<file path="src/rtl/logic_unit_pipe.sv">
`default_nettype none
// ============================================================================
// Module  : logic_unit_pipe
// Purpose : Two-stage pipelined bitwise logic unit (8 ops) with result flags,
//           valid/ready handshakes and a completed-transfer counter.
// Rev     : 1.0
// ============================================================================
module logic_unit_pipe #(
  parameter int W  = 32,
  parameter int CW = 16
) (
  input  logic          clk,
  input  logic          rst,
  input  logic          in_valid,
  output logic          in_ready,
  input  logic [2:0]    op,
  input  logic [W-1:0]  a,
  input  logic [W-1:0]  b,
  output logic          out_valid,
  input  logic          out_ready,
  output logic [W-1:0]  result,
  output logic          zero,
  output logic          ones,
  output logic          parity,
  output logic [CW-1:0] done_cnt
);

  localparam logic [2:0] c_op_not  = 3'b000;
  localparam logic [2:0] c_op_and  = 3'b001;
  localparam logic [2:0] c_op_or   = 3'b010;
  localparam logic [2:0] c_op_xor  = 3'b011;
  localparam logic [2:0] c_op_nand = 3'b100;
  localparam logic [2:0] c_op_nor  = 3'b101;
  localparam logic [2:0] c_op_xnor = 3'b110;
  localparam logic [2:0] c_op_pass = 3'b111;

  // Stage 1 registers
  logic          v1_q, v1_d;
  logic [2:0]    op_q, op_d;
  logic [W-1:0]  a_q, a_d;
  logic [W-1:0]  b_q, b_d;

  // Stage 2 registers
  logic          out_valid_q, out_valid_d;
  logic [W-1:0]  result_q, result_d;
  logic          zero_q, zero_d;
  logic          ones_q, ones_d;
  logic          parity_q, parity_d;
  logic [CW-1:0] done_cnt_q, done_cnt_d;

  logic          w_s1_en;
  logic          w_s2_en;
  logic          w_in_xfer;
  logic          w_out_xfer;
  logic [W-1:0]  w_op_res;

  // Each stage may load when its downstream neighbour frees up this cycle.
  always_comb begin
    w_s2_en    = !out_valid_q | out_ready;
    w_s1_en    = !v1_q | w_s2_en;
    w_in_xfer  = in_valid & w_s1_en;
    w_out_xfer = out_valid_q & out_ready;
  end

  always_comb begin
    w_op_res = a_q;
    case (op_q)
      c_op_not:  w_op_res = ~a_q;
      c_op_and:  w_op_res = a_q & b_q;
      c_op_or:   w_op_res = a_q | b_q;
      c_op_xor:  w_op_res = a_q ^ b_q;
      c_op_nand: w_op_res = ~(a_q & b_q);
      c_op_nor:  w_op_res = ~(a_q | b_q);
      c_op_xnor: w_op_res = ~(a_q ^ b_q);
      c_op_pass: w_op_res = a_q;
      default:   w_op_res = a_q;
    endcase
  end

  always_comb begin
    v1_d        = v1_q;
    op_d        = op_q;
    a_d         = a_q;
    b_d         = b_q;
    out_valid_d = out_valid_q;
    result_d    = result_q;
    zero_d      = zero_q;
    ones_d      = ones_q;
    parity_d    = parity_q;
    done_cnt_d  = done_cnt_q;

    if (w_s1_en) begin
      v1_d = w_in_xfer;
      if (w_in_xfer) begin
        op_d = op;
        a_d  = a;
        b_d  = b;
      end
    end

    // Flags are derived from the very value being registered as result.
    if (w_s2_en) begin
      out_valid_d = v1_q;
      result_d    = w_op_res;
      zero_d      = (w_op_res == '0);
      ones_d      = &w_op_res;
      parity_d    = ^w_op_res;
    end

    if (w_out_xfer) begin
      done_cnt_d = done_cnt_q + CW'(1);
    end
  end

  always_ff @(posedge clk) begin
    if (rst) begin
      v1_q        <= 1'b0;
      op_q        <= '0;
      a_q         <= '0;
      b_q         <= '0;
      out_valid_q <= 1'b0;
      result_q    <= '0;
      zero_q      <= 1'b1;
      ones_q      <= 1'b0;
      parity_q    <= 1'b0;
      done_cnt_q  <= '0;
    end else begin
      v1_q        <= v1_d;
      op_q        <= op_d;
      a_q         <= a_d;
      b_q         <= b_d;
      out_valid_q <= out_valid_d;
      result_q    <= result_d;
      zero_q      <= zero_d;
      ones_q      <= ones_d;
      parity_q    <= parity_d;
      done_cnt_q  <= done_cnt_d;
    end
  end

  assign in_ready  = w_s1_en;
  assign out_valid = out_valid_q;
  assign result    = result_q;
  assign zero      = zero_q;
  assign ones      = ones_q;
  assign parity    = parity_q;
  assign done_cnt  = done_cnt_q;

endmodule
`default_nettype wire
</file>
<file path="config.mk">
export PLATFORM = ihp-sg13g2
export DESIGN_NAME = logic_unit_pipe
export DESIGN_NICKNAME = d
export VERILOG_FILES = /design/src/rtl/logic_unit_pipe.sv
export SDC_FILE = /design/constraint.sdc
export NUM_CORES = 1
export LEC_CHECK = 0
export BUFFER_PORTS_ARGS = -buffer_cell sg13g2_buf_2
export CORE_MARGIN = 20
export CORE_UTILIZATION = 40
export CTS_BUF_LIST = sg13g2_buf_16
export DETAILED_ROUTE_END_ITERATION = 12
export PLACE_DENSITY = 0.6
export SYNTH_ARGS = -nofsm -noshare
export SYNTH_HDL_FRONTEND = slang
export SYNTH_SLANG_ARGS = --single-unit
</file>
<file path="constraint.sdc">
create_clock -name clk -period 1.58 [get_ports clk]
set_clock_uncertainty 0.05 [all_clocks]
set_input_delay 0.079 -clock clk [delete_from_list [all_inputs] [get_ports clk]]
set_output_delay 0.079 -clock clk [all_outputs]
set_load 0.01 [all_outputs]
</file>
[Word-level counts from Yosys, hierarchy flattened]
Index checks and enable logic that the tools add are counted.
Cells by class
  add/subtract/negate cells: 1
  equal/unequal tests: 7
  muxes and demuxes: 1
  bitwise gates (word level): 11
  reduce and logical (&&, ||, !) cells: 7
Operators with widths (number)
  $pmux W32 S8: 1
  $not A32 Y32: 4
  $and A32 B32 Y32: 1
  $logic_not A32 Y1: 1
  $or A32 B32 Y32: 1
  $reduce_and A32 Y1: 1
  $reduce_xor A32 Y1: 1
  $xor A32 B32 Y32: 1
  $add A16 B1 Y16 const B: 1
  $eq A3 B3 Y1 const B: 4
  $eq A3 B2 Y1 const B: 2
  $eq A3 B1 Y1 const B: 1
  $logic_not A3 Y1: 1
  $and A1 B1 Y1: 2
  $logic_not A1 Y1: 2
  $or A1 B1 Y1: 2
  $reduce_and A2 Y1: 1
Word-level totals
  flip-flop bits (word level): 120
  input port bits: 71
  output and inout bits: 53
  word-level logic and storage cells: 37

[Longest topological paths before layout]
Gate-level depths: netlist (run 1).
  depth in word-level cells: 5
  mapped depth: 14

[Worst setup path before layout (run 1)]
No wires, ideal clock.
  kind: reg-to-reg
  start point: reg op_q[0]
  end point: reg parity_q (netlist: parity)
  data arrival time: 1575 ps
  required time: 1401 ps
  slack: -173 ps
  stages on the path, launching flop included: 14
  path buffers: 3
  clock period less this slack: 1753 ps
  cell sequence: dfrbpq_1 buf_16 nand2b_2 buf_8 buf_8 a21o_1 and4_1 a221oi_1 xor2_1 xnor2_1 xnor2_1 xnor2_1 xnor2_1 a21oi_1
Between the ends
  longest elaborated chain between the ends: 3
  elaborated cells on any way between the ends: 10
  classes of those cells: eq/ne (7); mux (1); reduce/logical (2)
RTL lines
  start: declaration: RTL line 39  | logic [2:0] op_q, op_d;
  start signal: assignment: RTL line 129  | op_q <= op_d;
  $eq A3 B3 Y1, or another cell as far along: RTL line 67  | case (op_q)
  $pmux W32 S8 *: RTL line 67
  $reduce_xor A32 Y1 *: RTL line 107  | parity_d = ^w_op_res;
  end signal: assignment: RTL line 136  | parity_q <= parity_d;
  end: declaration: RTL line 48  | logic parity_q, parity_d;
Every way passes the cells marked *; elsewhere a longest branch is shown, timed or not.
A chain may end at the register's enable or synchronous reset.

[Worst setup path in the final report (run 1)]
Same ends and word-level chain as after synthesis.

==> key figures, run 1 <==
Outcome
  – Status: finished, violations left
  – Failing checks: max-fanout violations, negative setup slack

Route
  – Detailed Route WL: 32200 µm
  – First-pass DRT Iterations: 6
  – Top layer in use: Metal4
  – Metal4 Routed Length: 480 µm
  – Vias post-DR: 7506
  – WL Metal2: 16900 µm
  – WL Metal3: 14800 µm
  – Iteration-0 DRC Markers: 296
  – Vias/cell: 5.23
  – # DRC: 0
  – Wire per inst: 22.4 µm
  – Detail Route Antenna Nets: 0

Hold path
  – Hold_sp: result[6]
  – Worst min path class: reg -> reg
  – Hold Path Depth: 2

Global route
  – GRT overflow: 0
  – Pin count of the biggest net entering global routing: 17
  – Initial antenna violation count: 0
  – Number of global-route vias before repair: 7674
  – All-Layer GR Usage: 8.60%
  – First-pass GRT wire length: 49300 µm

Die
  – Die area: 49300 µm²
  – Starting Density: 41.1%
  – N_taps: 0
  – I/O pin cnt: 124
  – Die height: 222 µm
  – Cell row count: 47
  – Chip width: 222 µm
  – Core area: 32200 µm²

Synth
  – Simple-gate portion of the synthesized area: 31.5%
  – Mux share of post-synthesis cell area: 0.274%
  – Most common cell in the netlist: nand2_1
  – Top post-synthesis cells by area: dfrbpq_1, nand2_1, a21oi_1, nand4_1, nor2_1
  – Share of the synthesized area in the top cell type: 44.4%
  – Yosys reg bits: 120
  – Yosys warns: 1
  – XOR/XNOR Fraction of Synth Area: 5.15%
  – Top cells by count, synth: nand2_1, dfrbpq_1, a21oi_1
  – Largest family of logic cells by synthesized area: simple AND/OR/NAND/NOR gates
  – Mean post-synth cell area: 14.8 µm²
  – Register area share after synthesis: 44.4%
  – Cell taking the most area after synthesis: dfrbpq_1
  – Ys flop type: dfrbpq_1
  – Compound-Gate Fraction of Synth Area: 11.7%
  – Synth unique cells: 34
  – Post-Syn Area: 13200 µm²
  – Syn Inst Count: 892

Setup path
  – Critical Path Start Type: flip-flop
  – Crit path from: op_q[0]
  – CP dominant cell by count: xnor2_1
  – CP Cell Sequence: nor2b_2, buf_8, buf_8, nand3_1, and4_1, a221oi_1, xnor2_1, xnor2_1, xnor2_1, xnor2_1, xnor2_1, a21oi_1
  – Critical path class: reg -> reg
  – Critical path arrival: 2.00 ns
  – Critical path's slowest cell: dfrbpq_2
  – Stages on worst setup path: 12
  – Required time of the critical path: 1.69 ns
  – Worst-case reg-to-reg path depth: 12
  – Max FO, Critical Path: 6
  – Max incr delay on CP: 0.20 ns
  – Crit path buf inv count: 2
  – Reg2reg start: op_q[0]
  – CP top delay family: XOR/XNOR gates
  – Critical Path End Type: flip-flop

Clock network
  – CTS tree: built
  – TritonCTS Buffers: 49
  – Num Clock Sinks: 120
  – Root buf cell: buf_16
  – CTS H-tree lvls: 5
  – Clk Latency, worst-skew pair: 0.28 ns
  – Clk slew on worst S/H paths: 0.02 ns
  – Clk buf depth: 3

Timing
  – Final Worst Setup Slack: -0.308 ns
  – Setup violators final: 3
  – Maximum clock rate: 0.530 GHz
  – Slew HR: 88.0%
  – Final hold vios: 0
  – Final min period: 1.89 ns
  – Worst Tran Pin Value: 0.302 ns
  – Setup TNS: -0.802 ns
  – RSZ-0062 raised after global routing: yes
  – Post-route clock period utilization: 120%
  – Pins over their fanout limit: 1
  – Final Max Tran Viols: 0

Pwr
  – Power Density: 583 nW/µm²
  – VDD IR max: 0.0155 V
  – Final Power: 12.0 mW
  – P_leak: 895 nW

Finish
  – Area grow syn2layout: 54.9%
  – Cell Count, Final, Fillers Out: 1434
  – Final Util: 63.7%
  – Share of layout cells above drive strength 1: 19.2%
  – Antenna fix cells: 0
  – Fin nets: 1499

Placed design
  – GP Congestion: 0.518
  – I/O Buffers: 123
  – Estimated wirelength of the detail-placed design: 23800 µm
  – Inst Count DP: 1257

Run
  – Max Cap Viol: 0
stage by stage:
step	instance area [µm²]	hold WS [ns]	worst slack, ns
final	20500	0.254	-0.308
after CTS	20200	0.244	-0.278
after global routing	20500	0.273	-0.408
after floorplan	14100	0.135	-0.155
after detailed placement	16300	0.201	-0.336
after global placement	16300	0.200	-0.281
cell families after synthesis:
| family | Yosys count |
|---|---|
| simple gates | 475 |
| compound gates | 156 |
| flops | 120 |
| buf+inv | 91 |
| xor+xnor | 47 |
| mux | 2 |
| other cells | 1 |
placed cells by master, fill, tap and decap left out, drive strengths merged:
| master | Yosys | layout |
|---|---|---|
| a21o | 30 | 30 |
| a21oi | 111 | 111 |
| a221oi | 4 | 4 |
| a22oi | 4 | 4 |
| and2 | 2 | 2 |
| and4 | 6 | 6 |
| buf | 76 | 421 |
| dfrbpq | 120 | 120 |
| dlygate4sd3 | 0 | 70 |
| inv | 15 | 23 |
| mux2 | 2 | 2 |
| nand2 | 150 | 150 |
| nand2b | 29 | 29 |
| nand3 | 40 | 40 |
| nand3b | 4 | 4 |
| nand4 | 61 | 61 |
| nor2 | 90 | 90 |
| nor2b | 5 | 5 |
| nor3 | 27 | 27 |
| nor4 | 11 | 11 |
| o21ai | 7 | 7 |
| or2 | 25 | 25 |
| or3 | 24 | 24 |
| or4 | 1 | 1 |
| tiehi | 1 | 120 |
| xnor2 | 36 | 36 |
| xor2 | 11 | 11 |
path summary, 6_finish.rpt:
| kind | end | slack (ns) |
|---|---|---|
| max reg2reg | parity | -0.31 |
| max | parity | -0.31 |
| min reg2reg | result[6] | 0.25 |
| min | result[6] | 0.25 |
flip-flops by register name, indices dropped and copies added, names as in the netlist:
signal     count
op_q           3
parity         1
b_q           32
a_q           32
out_valid      1
zero           1
result        32
done_cnt      16
v1_q           1
ones           1
where the power goes:
group          internal, mW  switching, mW
Combinational         0.815          0.751
Sequential             4.36          0.108
Clock                  4.50           1.45
Total                  9.67           2.31
worst min-delay path, stage by stage, from the launching register on:
cell and delay [ns]:
dfrbpq_1 0.17, a21oi_1 0.07, nor2_1 0.03
metal layers:
layer	GRT usage, %	vias up
Metal3	14.2	80
Metal2	20.9	3303
Metal1	-	4123
Metal5	0	-
Metal4	0	0
final cells by class:
class / instances / area, µm²
fill: 1685 / 11700
multi-input combinational: 680 / 6580
sequential: 120 / 5880
timing repair buffer: 442 / 4840
clock buffer: 49 / 2220
tie: 120 / 871
inverter: 15 / 83.5
clock inverter: 8 / 43.5
timing repair:
action                     in CTS  in global routing
hold endpoints to repair       71                  0
hold buffers                   70                  0
gates cloned                    0                  0
pin swaps                      20                 39
setup buffers                  40                 17
setup endpoints to repair       3                 34
resized for setup              27                 28
Note: power is estimated with default switching activity, not from simulation.
==> run 2, diff against run 1 <==
--- a/config.mk
+++ b/config.mk
@@ -6,11 +6,13 @@
 export NUM_CORES = 1
 export LEC_CHECK = 0
 export BUFFER_PORTS_ARGS = -buffer_cell sg13g2_buf_2
+export CORE_ASPECT_RATIO = 2
 export CORE_MARGIN = 20
 export CORE_UTILIZATION = 40
 export CTS_BUF_LIST = sg13g2_buf_16
 export DETAILED_ROUTE_END_ITERATION = 12
 export PLACE_DENSITY = 0.6
+export SETUP_SLACK_MARGIN = 0.1
 export SYNTH_ARGS = -nofsm -noshare
 export SYNTH_HDL_FRONTEND = slang
 export SYNTH_SLANG_ARGS = --single-unit
==> run 2 against run 1 <==
Against the previous run: the run still ends with max-fanout violations, negative setup slack unresolved; via count rose by 4.7%; clock power is essentially flat; maximum frequency is 1.2% lower; critical path depth up 1; worst setup slack worse by 0.024 ns; largest cell class unchanged; highest routed layer is now Metal5.
==> key figures, run 2 (synthesis results as in run 1) <==
Setup path
  – Worst-case reg-to-reg path depth: 13 (+1)
  – CP top delay family: XOR/XNOR gates
  – CP Cell Sequence: nor2b_2, buf_8, nor2b_2, buf_1, a22oi_1, o21ai_1, buf_8, xnor2_1, xnor2_1, xnor2_1, xnor2_1, xnor2_1, a21oi_1
  – Critical path class: reg -> reg
  – Flop-to-flop setup slack: -0.33 ns (-0.02 ns)
  – R2R Path End: parity
  – CP dominant cell by count: xnor2_1
  – Crit path buf inv count: 3 (+1)
  – Stages on worst setup path: 13 (+1)
  – Critical Path End Type: flip-flop
  – Reg2reg start: op_q[0]
  – Required time of the critical path: 1.70 ns (about the same)
  – Max FO, Critical Path: 5 (-1)
  – Critical Path Start Type: flip-flop
  – Critical path's slowest cell: dfrbpq_2
  – Max incr delay on CP: 0.20 ns (about the same)
  – Critical path arrival: 2.03 ns (+0.03 ns)

Route
  – WL Metal3: 12200 µm (-17%)
  – WL Metal2: 19900 µm (+17%)
  – Vias/cell: 5.54 (+5.7%)
  – Detail Route Antenna Nets: 0 (unchanged)
  – Iteration-0 DRC Markers: 466 (+57%)
  – Vias post-DR: 7860 (+4.7%)
  – Metal4 Routed Length: 2750 µm (+470%)
  – Wire per inst: 24.6 µm (+9.5%)
  – First-pass DRT Iterations: 4 (-2)
  – Detailed Route WL: 34900 µm (+8.4%)
  – # DRC: 0 (unchanged)

Timing
  – Slew HR: 90.3% (+2.3 points)
  – Setup TNS: -0.888 ns (-0.0864 ns)
  – Final Worst Setup Slack: -0.332 ns (-0.0238 ns)
  – Post-route clock period utilization: 121% (+1.5 points)
  – Final Max Tran Viols: 0 (unchanged)
  – Worst Tran Pin Value: 0.244 ns (-0.0577 ns)
  – RSZ-0062 raised after global routing: yes
  – Setup violators final: 3 (unchanged)
  – Final hold vios: 0 (unchanged)
  – Final hold slack: 0.0290 ns (-0.225 ns)
  – Maximum clock rate: 0.523 GHz (-1.2%)
  – Pins over their fanout limit: 1 (unchanged)
  – Final min period: 1.91 ns (+0.0238 ns)

Finish
  – Share of layout cells above drive strength 1: 21.6% (+2.4 points)
  – Cell Count, Final, Fillers Out: 1420 (-0.98%)
  – Final Util: 62.6% (-1.0 points)
  – Antenna fix cells: 0 (unchanged)
  – Area grow syn2layout: 53.4%
  – Design Area, Final: 20300 µm² (-0.96%)
  – Commonest non-fill, non-tap cell in the layout: buf_2
  – Most frequent cells in the layout: buf_2, nand2_1, buf_1
  – Fin nets: 1485 (-0.93%)

Die
  – Cell row count: 67 (+43%)
  – N_taps: 0 (unchanged)
  – Die area: 50200 µm² (+1.8%)
  – Core area: 32500 µm² (+0.69%)
  – Chip width: 169 µm (-24%)
  – I/O pin cnt: 124 (unchanged)
  – Die height: 297 µm (+34%)
  – Starting Density: 40.8% (-0.28 points)

Pwr
  – Power Density: 590 nW/µm² (+1.2%)
  – P_leak: 915 nW (+2.3%)
  – VDD IR max: 0.0200 V (+29%)
  – Final Power: 12.0 mW (+0.18%)

Clock network
  – Clk slew on worst S/H paths: 0.02 ns (about the same)
  – CTS tree: built
  – Clk buf depth: 3 (unchanged)
  – CTS H-tree lvls: 5 (unchanged)
  – Root buf cell: buf_16
  – TritonCTS Buffers: 49 (unchanged)
  – Num Clock Sinks: 120 (unchanged)
  – Clk Latency, worst-skew pair: 0.29 ns (about the same)

Global route
  – GRT overflow: 0 (unchanged)
  – Number of global-route vias before repair: 7481 (-2.5%)
  – All-Layer GR Usage: 9.29% (+0.69 points)
  – Pin count of the biggest net entering global routing: 17 (unchanged)
  – Initial antenna violation count: 0 (unchanged)
  – First-pass GRT wire length: 51900 µm (+5.2%)

Placed design
  – Setup WS pre-CTS: -0.348 ns (-0.0111 ns)
  – I/O Buffers: 123 (unchanged)
  – Estimated wirelength of the detail-placed design: 26700 µm (+12%)
  – DP Area: 16200 µm² (-0.82%)
  – GP Congestion: 0.508 (-1.9%)
  – Inst Count DP: 1252 (-0.40%)

Hold path
  – Hold path endpoint: done_cnt[0]
  – Worst min path class: in -> reg
  – Hold_sp: out_ready
  – Hold Path Depth: 4 (+2)

Run
  – Max Cap Viol: 0 (unchanged)

Outcome
  – Failing checks: max-fanout violations, negative setup slack
  – Status: finished, violations left
[run 2: routing by layer]
metal / global-route usage (%) / share of wire, %
Metal4: 0.709 / 7.9
Metal5: 0 / 0.083
Metal2: 27.0 / 57
Metal3: 11.3 / 35
[run 2: cell type report]
| cell class | instances | area [µm²] |
|---|---|---|
| Timing Repair Buffer | 428 | 4610 |
| Clock buffer | 49 | 2220 |
| Inverter | 15 | 81.6 |
| Sequential cell | 120 | 5880 |
| Clock inverter | 8 | 43.5 |
| Fill cell | 1713 | 12100 |
| Tie cell | 120 | 871 |
| Multi-Input combinational cell | 680 | 6610 |
[run 2: tightest hold or removal path, delay by kind of cell]
kind / cells / cell delay, ns
XOR/XNOR: 1 / 0.08
buffers and inverters: 1 / 0.07
AND/OR/NAND/NOR: 2 / 0.09
[run 2: worst max-delay path by stage]
stage	slack, ns	start	end
2_1_floorplan	-0.15	op_q[0]	parity
3_3_place_gp	-0.33	op_q[0]	parity
3_5_place_dp	-0.35	op_q[0]	parity
4_1_cts	-0.23	op_q[0]	parity
5_1_grt	-0.41	op_q[0]	parity
6_report	-0.33	op_q[0]	parity
[run 2: power by group]
group          switching, mW  internal [mW]
combinational          0.754          0.797
clock                   1.47           4.50
sequential             0.119           4.36
total                   2.34           9.65
[run 2: repair_timing]
item	4_1_cts	5_1_grt
pin swaps	16	43
hold endpoints to repair	70	0
setup buffers	13	28
hold buffers	70	0
gates resized for setup	18	56
setup endpoints to repair	7	40
